## config.mk

```make
export PLATFORM = ihp-sg13g2
export DESIGN_NAME = uart_tx
export DESIGN_NICKNAME = d
export VERILOG_FILES = /design/src/rtl/uart_tx.sv
export SDC_FILE = /design/constraint.sdc
export NUM_CORES = 1
export LEC_CHECK = 0
export BUFFER_PORTS_ARGS = -buffer_cell sg13g2_buf_2
export CORE_AREA = 35 35 124 127
export CTS_BUF_LIST = sg13g2_buf_8
export DETAILED_ROUTE_END_ITERATION = 12
export DIE_AREA = 0 0 159 162
export SLEW_MARGIN = 20
export SYNTH_ARGS = -nofsm -noshare
export SYNTH_HDL_FRONTEND = slang
export SYNTH_SLANG_ARGS = --single-unit
```

## constraint.sdc

```tcl
create_clock -name clk -period 1.3 [get_ports clk]
set_clock_uncertainty 0.05 [all_clocks]
set_input_delay 0.325 -clock clk [delete_from_list [all_inputs] [get_ports clk]]
set_output_delay 0.325 -clock clk [all_outputs]
set_load 0.05 [all_outputs]
```

## src/rtl/uart_tx.sv

```systemverilog
// -----------------------------------------------------------------------------
// uart_tx : 8N1 UART transmitter (serial back end of the IO block's TX path)
//
// Ports
//   clk       in   system clock, all state on the rising edge
//   rst_n     in   asynchronous reset, active-low
//   tx_data   in   [7:0] byte to send, sampled only on the start-accept cycle
//   transmit  in   level request; a frame starts on its rising edge
//   txd       out  serial line, registered, idle high
//   txd_done  out  sticky completion flag, cleared when the next frame starts
//   busy      out  high while a frame is in progress (state != IDLE)
//
// Frame: start bit (0), 8 data bits LSB first, one stop bit (1); each bit lasts
// CLKS_PER_BIT clocks, so a frame is 10*CLKS_PER_BIT clocks from the accept edge.
// -----------------------------------------------------------------------------
module uart_tx #(
   parameter int CLKS_PER_BIT = 434
) (
   input  logic       clk,
   input  logic       rst_n,
   input  logic [7:0] tx_data,
   input  logic       transmit,
   output logic       txd,
   output logic       txd_done,
   output logic       busy
);

   localparam int               CNT_W     = (CLKS_PER_BIT > 1) ? $clog2(CLKS_PER_BIT) : 1;
   localparam logic [CNT_W-1:0] BAUD_LAST = CNT_W'(CLKS_PER_BIT - 1);

   typedef enum logic [1:0] {
      IDLE  = 2'd0,
      START = 2'd1,
      DATA  = 2'd2,
      STOP  = 2'd3
   } state_e;

   state_e           state_q;
   logic [CNT_W-1:0] baud_q;
   logic [2:0]       bit_idx_q;
   logic [7:0]       shift_q;
   logic             transmit_q;
   logic             txd_q;
   logic             done_q;

   logic             start_req;
   logic             baud_last;

   // Only a fresh rising edge of the level request starts a frame, so a request
   // left high after completion never retriggers. transmit_q resets low, which
   // lets a request held through reset release start a frame immediately.
   assign start_req = transmit & ~transmit_q;
   assign baud_last = (baud_q == BAUD_LAST);

   assign busy     = (state_q != IDLE);
   assign txd      = txd_q;
   assign txd_done = done_q;

   always_ff @(posedge clk or negedge rst_n) begin
      if (!rst_n) begin
         state_q    <= IDLE;
         baud_q     <= '0;
         bit_idx_q  <= '0;
         shift_q    <= '0;
         transmit_q <= 1'b0;
         txd_q      <= 1'b1;
         done_q     <= 1'b0;
      end else begin
         transmit_q <= transmit;

         case (state_q)
            IDLE: begin
               txd_q <= 1'b1;
               // Rising edges seen in any other state are simply dropped.
               if (start_req) begin
                  shift_q <= tx_data;
                  txd_q   <= 1'b0;
                  done_q  <= 1'b0;
                  baud_q  <= '0;
                  state_q <= START;
               end
            end

            START: begin
               if (baud_last) begin
                  baud_q    <= '0;
                  txd_q     <= shift_q[0];
                  bit_idx_q <= '0;
                  state_q   <= DATA;
               end else begin
                  baud_q <= baud_q + 1'b1;
               end
            end

            DATA: begin
               if (baud_last) begin
                  baud_q <= '0;
                  if (bit_idx_q != 3'd7) begin
                     // shift_q[1] is the bit that becomes shift_q[0] after the shift.
                     shift_q   <= {1'b0, shift_q[7:1]};
                     txd_q     <= shift_q[1];
                     bit_idx_q <= bit_idx_q + 3'd1;
                  end else begin
                     txd_q   <= 1'b1;
                     state_q <= STOP;
                  end
               end else begin
                  baud_q <= baud_q + 1'b1;
               end
            end

            STOP: begin
               if (baud_last) begin
                  baud_q  <= '0;
                  done_q  <= 1'b1;
                  state_q <= IDLE;
               end else begin
                  baud_q <= baud_q + 1'b1;
               end
            end

            default: begin
               txd_q   <= 1'b1;
               state_q <= IDLE;
            end
         endcase
      end
   end

endmodule

```

# == Word level (Yosys, flattened, before mapping) ==
# Index checks and enable logic that the tools add are counted.
# W data, S select, Z words.
# word_totals
regBits,25
output_inout_bits,3
elab_cells,59
# op_classes
add_sub_neg,2
n_eq_ne,11
mux,25
bitwise,2
n_reduce_logical,12
# ops
op,n
$mux W8,3
$mux W9,2
$pmux W9 S2,1
$pmux W8 S2,1
$ne A2 B2 Y1 const B,6
$mux W2,5
$add A9 B1 Y9 const B,1
$eq A9 B9 Y1 const B,1
$mux W3,3
$pmux W2 S4,1
$reduce_and A4 Y1,2
$reduce_bool A2 Y1,4
$mux W1,6
$pmux W3 S2,1
$reduce_and A3 Y1,2
$reduce_and A5 Y1,1
$eq A2 B2 Y1 const B,2
$add A3 B1 Y3 const B,1
$ne A3 B3 Y1 const B,1
$pmux W1 S3,1
$reduce_bool A3 Y1,1
$reduce_or A3 Y1,1
$eq A2 B1 Y1 const B,1
$logic_not A2 Y1,1
other kinds (3),3

# == Longest topological paths before layout ==
# Gate-level depths: netlist of run 1.
# logic_depth
depth_word,4
depth_mapped,6

# == Least setup slack after synthesis of run 1 ==
# Ideal clock, no wire load.
# synth_path
path_type,register to register
startpoint,register state_q[1]
endpoint,register baud_q[5]
setup_time_ns,0.117
arrival_time_ns,1.032
required_time_ns,1.133
setup_slack_ns,0.101
stages_incl_launch_ff,6
period_less_slack_ns,1.199
cell_sequence,dfrbpq_1 -> nor2_2 -> inv_1 -> nor2_1 -> a21o_1 -> a21o_1
# synth_via
elab_chain_len,3
word_cells_on_any_way,7
cone_classes,4 x eq/ne; 1 x mux; 2 x reduce/logical
# synth_lines
item,line_no,source
start: declaration,38,state_e state_q;
start signal: assignment,61,state_q <= IDLE;
start signal: assignment,80,state_q <= START;
start signal: assignment,89,state_q <= DATA;
$eq A2 B2 Y1 or $eq A2 B1 Y1 (tied branches),71,case (state_q)
$reduce_or A3 Y1 (no line),n/a,
$pmux W9 S2,71,
end signal: assignment,91,baud_q <= baud_q + 1'b1;
end signal: assignment,108,baud_q <= baud_q + 1'b1;
end signal: assignment,118,baud_q <= baud_q + 1'b1;
end: declaration,39,logic [CNT_W-1:0] baud_q;
# Several ways; a longest one is shown, not always the timed one.
# A chain may end at the register's enable or synchronous reset.

# == Final worst setup path of run 1 ==
# layout_path
startpoint,register baud_q[8]
endpoint,register bit_idx_q[0]
# layout_via
elab_chain_len,3
word_cells_on_any_way,4
cone_classes,3 x eq/ne; 1 x reduce/logical
# layout_lines
item,line_no,source
$eq A9 B9 Y1 *,53,assign baud_last = (baud_q == BAUD_LAST);
$ne A2 B2 Y1 (no line),n/a,
$reduce_and A4 Y1 (no line) *,n/a,
end signal: assignment,102,bit_idx_q <= bit_idx_q + 3'd1;
end: declaration,40,logic [2:0] bit_idx_q;
# Every way passes the cells marked *; elsewhere a longest branch is shown, timed or not.

==> results of run 1 <==
## cells by family (layout without fill, tap and decap cells)
logic type	Yosys count	after routing	synth area share
xor gates and xnor gates	2	2	0.0123
DFF	25	25	0.520
AOI/OAI and AO/OA	45	45	0.206
muxes	1	1	0.00771
and+or+nand+nor	55	55	0.208
buffers and inverters	18	56	0.0455
## cells in the final DEF (no fill, tap or decap)
cell type / instances
nand2b_1: 4
xor2_1: 1
o21ai_1: 22
dfrbpq_1: 23
nand4_1: 2
buf_8: 5
a221oi_1: 9
nand3_1: 5
and3_1: 3
and2_1: 3
a22oi_1: 3
mux2_1: 1
nor2b_1: 1
inv_1: 17
nand2_1: 11
dfrbpq_2: 2
nor2_2: 1
buf_1: 19
and4_1: 2
nand2b_2: 1
nor3_1: 1
nor4_1: 1
buf_4: 1
a21o_1: 6
or2_1: 2
a21oi_1: 5
xnor2_1: 1
nor4_2: 1
buf_2: 14
nor2_1: 17
## cell type report
| type | count | area share |
|---|---|---|
| sequential | 25 | 0.447 |
| multi-input combinational | 103 | 0.374 |
| timing repair buffer | 34 | 0.102 |
| clock buffer | 5 | 0.0430 |
| inverter | 14 | 0.0278 |
| clock inverter | 3 | 0.00595 |
## sequential cells by signal, indices dropped and copies added (netlist names)
register,flops
txd,1
shift_q,8
state_q,2
baud_q,9
bit_idx_q,3
transmit_q,1
txd_done,1
## metrics by stage
stage	power, mW	area [um^2]	std cells
global route	1.54	2750	184
floorplan	0.991	2350	146
CTS	1.50	2720	183
detailed placement	1.01	2590	175
finish	1.49	2750	184
global placement	1.01	2590	175
## worst min-delay path by stage
stage,end,slack (ps)
2_1_floorplan,txd,220
3_3_place_gp,shift_q[0],240
3_5_place_dp,shift_q[3],250
4_1_cts,transmit_q,220
5_1_grt,transmit_q,220
6_report,transmit_q,230
## critical path: cells and delay by family, from the launching register on
kind / cells / cell delay, ps
simple gates: 3 / 450
mux: 1 / 150
compound gates: 1 / 110
buf+inv: 1 / 150
flops: 1 / 190
## per-layer routing
layer   part of all wire  global-route usage  vias up
Metal1                 -                   -      613
Metal5                 0                   0        -
Metal2              0.53              0.0539      483
Metal3              0.46              0.0398        6
Metal4            0.0095                   0        0
## power by group through the flow
stage | combinational, mW | clock [mW] | sequential (mW)
floorplan | 0.00398 | 0 | 0.987
global placement | 0.0272 | 0 | 0.987
detailed placement | 0.0276 | 0 | 0.987
CTS | 0.0276 | 0.498 | 0.979
global route | 0.0296 | 0.526 | 0.980
finish | 0.0269 | 0.483 | 0.981
## synth_stat cells (all sizes together) (2+ instances only)
cell	number	area (um^2)
a21o	6	76.2
o21ai	22	200
inv	14	76.2
a221oi	9	131
nand2	11	79.8
and2	3	27.2
buf	4	30.8
a22oi	3	32.5
and3	3	38.1
nor4	2	32.7
nand2b	5	45.4
nand3	5	45.4
a21oi	5	45.4
or2	2	18.1
dfrbpq	25	1220
and4	2	29.0
nor2	18	134
nand4	2	21.8
## repair_timing
item / CTS / global route
setup endpoints to repair: 0 / 8
hold buffers: 0 / 0
setup buffers: 0 / 1
gates resized for setup: 0 / 4
==> results.py, run 1 <==
metrics = {
    "synth": {
        "synth-main-ff-cell": "dfrbpq_1",
        "syn_avg_cell_area_um2": 16.1,
        "syn_nets": 157,
        "ys.warnings.count": 1,
        "syn_area_um2": 2350,
        "synth-seq-cells": 25,
        "syn_inst": 146,
        "ys_types": 26,
        "yosysSeqAreaShare": 0.520,
    },
    "cells_and_area": {
        "register_area_um2": 1230,
        "drive_above_1_share": 0.136,
        "nFillCells": 511,
        "area_growth_pct": 16.7,
        "finalNetCount": 194,
        "antenna_cells": 0,
        "fin_util": 0.356,
        "multi_input_area_um2": 1030,
    },
    "sta": {
        "finalSetupTns_ps": 0,
        "fmax_mhz": 821,
        "finalSetupViolations": 0,
        "setup_ws_ps": 81.6,
        "drv_fanout": 0,
        "hold_viol_final": 0,
        "finalCritPeriodShare": 0.937,
        "worst_pin_slew_ps": 220,
        "min_period_ps": 1220,
        "max-slew-margin-rel": 0.912,
        "rsz0062_at_grt": "no",
        "whs_ps": 234,
        "finalMaxSlewViolations": 0,
    },
    "global_routing": {
        "grt_pass1_vias": 1154,
        "grt_max_degree": 9,
        "track_usage": 0.0231,
        "gr-total-overflow": 0,
        "antenna_found_initial": 0,
        "grt_pass1_wl_um": 6820,
    },
    "detailed_routing": {
        "viasPerCell": 5.99,
        "route.metal4.wl_um": 40,
        "wl_metal2_um": 2230,
        "dr.first_iter.drc_count": 69,
        "drtPass1Iterations": 4,
        "metal3_wirelength_um": 1970,
        "vias": 1102,
        "wl_per_cell_um": 23.0,
        "totalWireLength_um": 4230,
        "drc": 0,
        "ant_nets": 0,
    },
    "status": {
        "status": "completed",
    },
    "die": {
        "taps": 0,
        "die-area_um2": 25800,
        "rows": 23,
        "initial_utilization": 0.305,
        "core_um2": 7720,
        "io_pins": 14,
        "die_w_um": 159,
        "die_h_um": 162,
    },
    "clock_tree": {
        "clock_path_buffers": 2,
        "cts_root_buffer": "buf_8",
        "cts_made_buffers": 5,
        "htree_levels": 2,
        "cts_tree": "built",
        "clk_latency_ps": 140,
        "clkTransAtPathRegs_ps": 30,
        "clock_sinks": 25,
    },
    "setup_path": {
        "slowest_delay_ps": 190,
        "crit_path_cell_trace": "nand4_1 > nor4_2 > buf_2 > nand4_1 > mux2_1 > a21o_1",
        "r2r_slack_ps": 80,
        "path_max_fanout": 6,
        "cp-endpoint": "bit_idx_q[0]",
        "startpoint_type": "flop",
        "crit_top_cell": "nand4_1",
        "critPathRequiredTime_ps": 1280,
        "reg2regPathDepth": 6,
        "crit_arrival_ps": 1200,
        "setup.worst_path.start": "baud_q[8]",
        "reg2reg_to": "bit_idx_q[0]",
        "path_class": "reg2reg",
        "cp_slowest_cell": "dfrbpq_1",
        "endpoint_kind": "flop",
        "r2r_start": "baud_q[8]",
    },
    "power_and_ir_drop": {
        "swShare": 0.139,
        "ir_drop_mv": 4.03,
        "internal-power_mw": 1.28,
        "p_clk_frac": 0.324,
        "combPwrFrac": 0.018,
        "leakagePower_nw": 322,
        "p_switching_mw": 0.208,
        "powerDensity_nw_per_um2": 543,
        "seq_power_share": 0.658,
    },
    "worst_hold_path": {
        "worstHoldStart": "transmit",
        "min_path_type": "in2reg",
        "hold_depth": 1,
    },
    "place": {
        "numPortBuffers": 13,
        "place_ws_ps": 45.2,
        "gp_congestion": 0.479,
        "hpwlAfterDp_um": 3300,
    },
    "run": {
        "drv_cap": 0,
    },
}
Note: power is estimated with default switching activity, not from simulation.
==> run 2, diff against run 1 <==
Settings changed: CORE_AREA 35 35 124 127 to 18 18 107 110, DIE_AREA 0 0 159 162 to 0 0 125 128, SKIP_CTS_REPAIR_TIMING set to 1.
==> run 2 against run 1 <==
Effect of this change: flip-flop and latch count unchanged; non-clock buffer count increased by 2; first-iteration DRC count decreased by 25%; maximum frequency down 1.5%; worst setup slack worse by 18 ps; critical endpoint unchanged; largest power group unchanged; highest routed layer unchanged.
==> results.py, run 2 (same netlist as run 1, synthesis figures left out) <==
metrics = {
    "setup_path": {
        "crit_family": "simple AND/OR/NAND/NOR gates",
        "setup.worst_path.start": "baud_q[4]",
        "r2r_slack_ps": 60,
        "crit_path_cell_trace": "nand4_1 > nor4_2 > buf_2 > nand4_1 > mux2_1 > a21o_1",
        "path_class": "reg2reg",
        "crit_arrival_ps": 1220,
        "crit_top_cell": "nand4_1",
        "slowest_delay_ps": 220,
        "reg2regPathDepth": 6,
        "startpoint_type": "flop",
        "endpoint_kind": "flop",
        "critPathRequiredTime_ps": 1280,
        "crit_buf_inv": 1,
        "cp_slowest_cell": "dfrbpq_1",
        "r2r_start": "baud_q[4]",
        "path_max_fanout": 8,
        "reg2reg_to": "bit_idx_q[0]",
    },
    "sta": {
        "max-slew-margin-rel": 0.876,
        "rsz0062_at_grt": "no",
        "finalSetupTns_ps": 0,
        "finalCritPeriodShare": 0.951,
        "min_period_ps": 1240,
        "drv_fanout": 0,
        "hold_viol_final": 0,
        "worst_pin_slew_ps": 310,
        "fmax_mhz": 809,
        "finalSetupViolations": 0,
        "finalMaxSlewViolations": 0,
    },
    "place": {
        "gp_congestion": 0.455,
        "numPortBuffers": 13,
        "hpwlAfterDp_um": 3010,
    },
    "clock_tree": {
        "cts_root_buffer": "buf_8",
        "clock_sinks": 25,
        "cts_made_buffers": 5,
        "cts_tree": "built",
        "clock_path_buffers": 2,
        "htree_levels": 2,
        "clkTransAtPathRegs_ps": 30,
        "clk_latency_ps": 150,
    },
    "power_and_ir_drop": {
        "p_switching_mw": 0.215,
        "power_mw": 1.50,
        "ir_drop_mv": 5.42,
        "p_clk_frac": 0.327,
        "swShare": 0.143,
        "leakagePower_nw": 339,
        "powerDensity_nw_per_um2": 544,
        "seq_power_share": 0.654,
        "combPwrFrac": 0.019,
        "internal-power_mw": 1.28,
    },
    "detailed_routing": {
        "ant_nets": 0,
        "vias": 1136,
        "wl_per_cell_um": 22.4,
        "drc": 0,
        "totalWireLength_um": 4160,
        "drtPass1Iterations": 4,
        "dr.first_iter.drc_count": 52,
        "viasPerCell": 6.11,
    },
    "cells_and_area": {
        "top_regs": "baud_q (9), shift_q (8), bit_idx_q (3)",
        "largest_reg_flops": 9,
        "nFillCells": 538,
        "area_growth_pct": 17.0,
        "regMostFlops": "baud_q",
        "finalNetCount": 196,
        "mostFrequentLayoutCell": "dfrbpq_1",
        "multi_input_area_um2": 1020,
        "antenna_cells": 0,
        "layout_common_cells": "dfrbpq_1 (25), o21ai_1 (22), buf_1 (20), inv_1 (17), nor2_1 (17)",
        "register_area_um2": 1220,
        "drive_above_1_share": 0.124,
    },
    "global_routing": {
        "use_metal4": 0,
        "grt_max_degree": 9,
        "grt_pass1_vias": 1183,
        "grt_use_metal3": 0.0600,
        "track_usage": 0.0394,
        "grt_pass1_wl_um": 6830,
        "antenna_found_initial": 0,
        "metal2_usage": 0.104,
        "gr-total-overflow": 0,
        "top_usage_layer": "Metal2",
    },
    "die": {
        "taps": 0,
        "rows": 24,
        "die_w_um": 125,
        "io_pins": 14,
        "core_um2": 8010,
        "initial_utilization": 0.294,
        "die_h_um": 128,
        "die-area_um2": 16000,
    },
    "run": {
        "drv_cap": 0,
    },
    "worst_hold_path": {
        "hold_depth": 1,
        "hold_end": "transmit_q",
        "worstHoldStart": "transmit",
        "min_path_type": "in2reg",
    },
    "status": {
        "status": "completed",
    },
}
-- run 2: final cells by class --
cell class	count	area share
Multi-Input combinational cell	103	0.371
Timing Repair Buffer	36	0.107
Clock inverter	3	0.00593
Inverter	14	0.0277
Clock buffer	5	0.0428
Sequential cell	25	0.445
-- run 2: layer usage --
| metal | share of wire | vias to the layer above | wire length (um) |
|---|---|---|---|
| Metal2 | 0.56 | 506 | 2310 |
| Metal5 | 0 | - | 0 |
| Metal3 | 0.43 | 14 | 1780 |
| Metal4 | 0.017 | 0 | 72 |
| Metal1 | - | 616 | - |
-- run 2: worst max path at each step --
stage | depth (start not counted) | end | slack [ps]
4_1_cts | 6 | bit_idx_q[0] | 60
5_1_grt | 6 | bit_idx_q[0] | 7
2_1_floorplan | 5 | baud_q[5] | 100
6_report | 6 | bit_idx_q[0] | 60
3_3_place_gp | 5 | shift_q[4] | 70
3_5_place_dp | 6 | bit_idx_q[0] | 60
-- run 2: through the flow --
step / utilization / cells / setup WS [ps] / area, um^2 / hold slack, ps
floorplan: - / 146 / 101 / 2350 / 220
global placement: 0.322 / 174 / 71.8 / 2580 / 239
detailed placement: 0.322 / 174 / 60.8 / 2580 / 243
CTS: 0.339 / 182 / 59.4 / 2710 / 226
global route: 0.344 / 186 / 7.28 / 2750 / 222
finish: 0.344 / 186 / 63.3 / 2750 / 231
-- run 2: power groups by stage --
stage	clock network (mW)	logic (mW)	registers, mW
finish	0.490	0.0281	0.979
global route	0.540	0.0318	0.978
CTS	0.502	0.0287	0.979
global placement	0	0.0282	0.987
detailed placement	0	0.0285	0.987
floorplan	0	0.00398	0.987
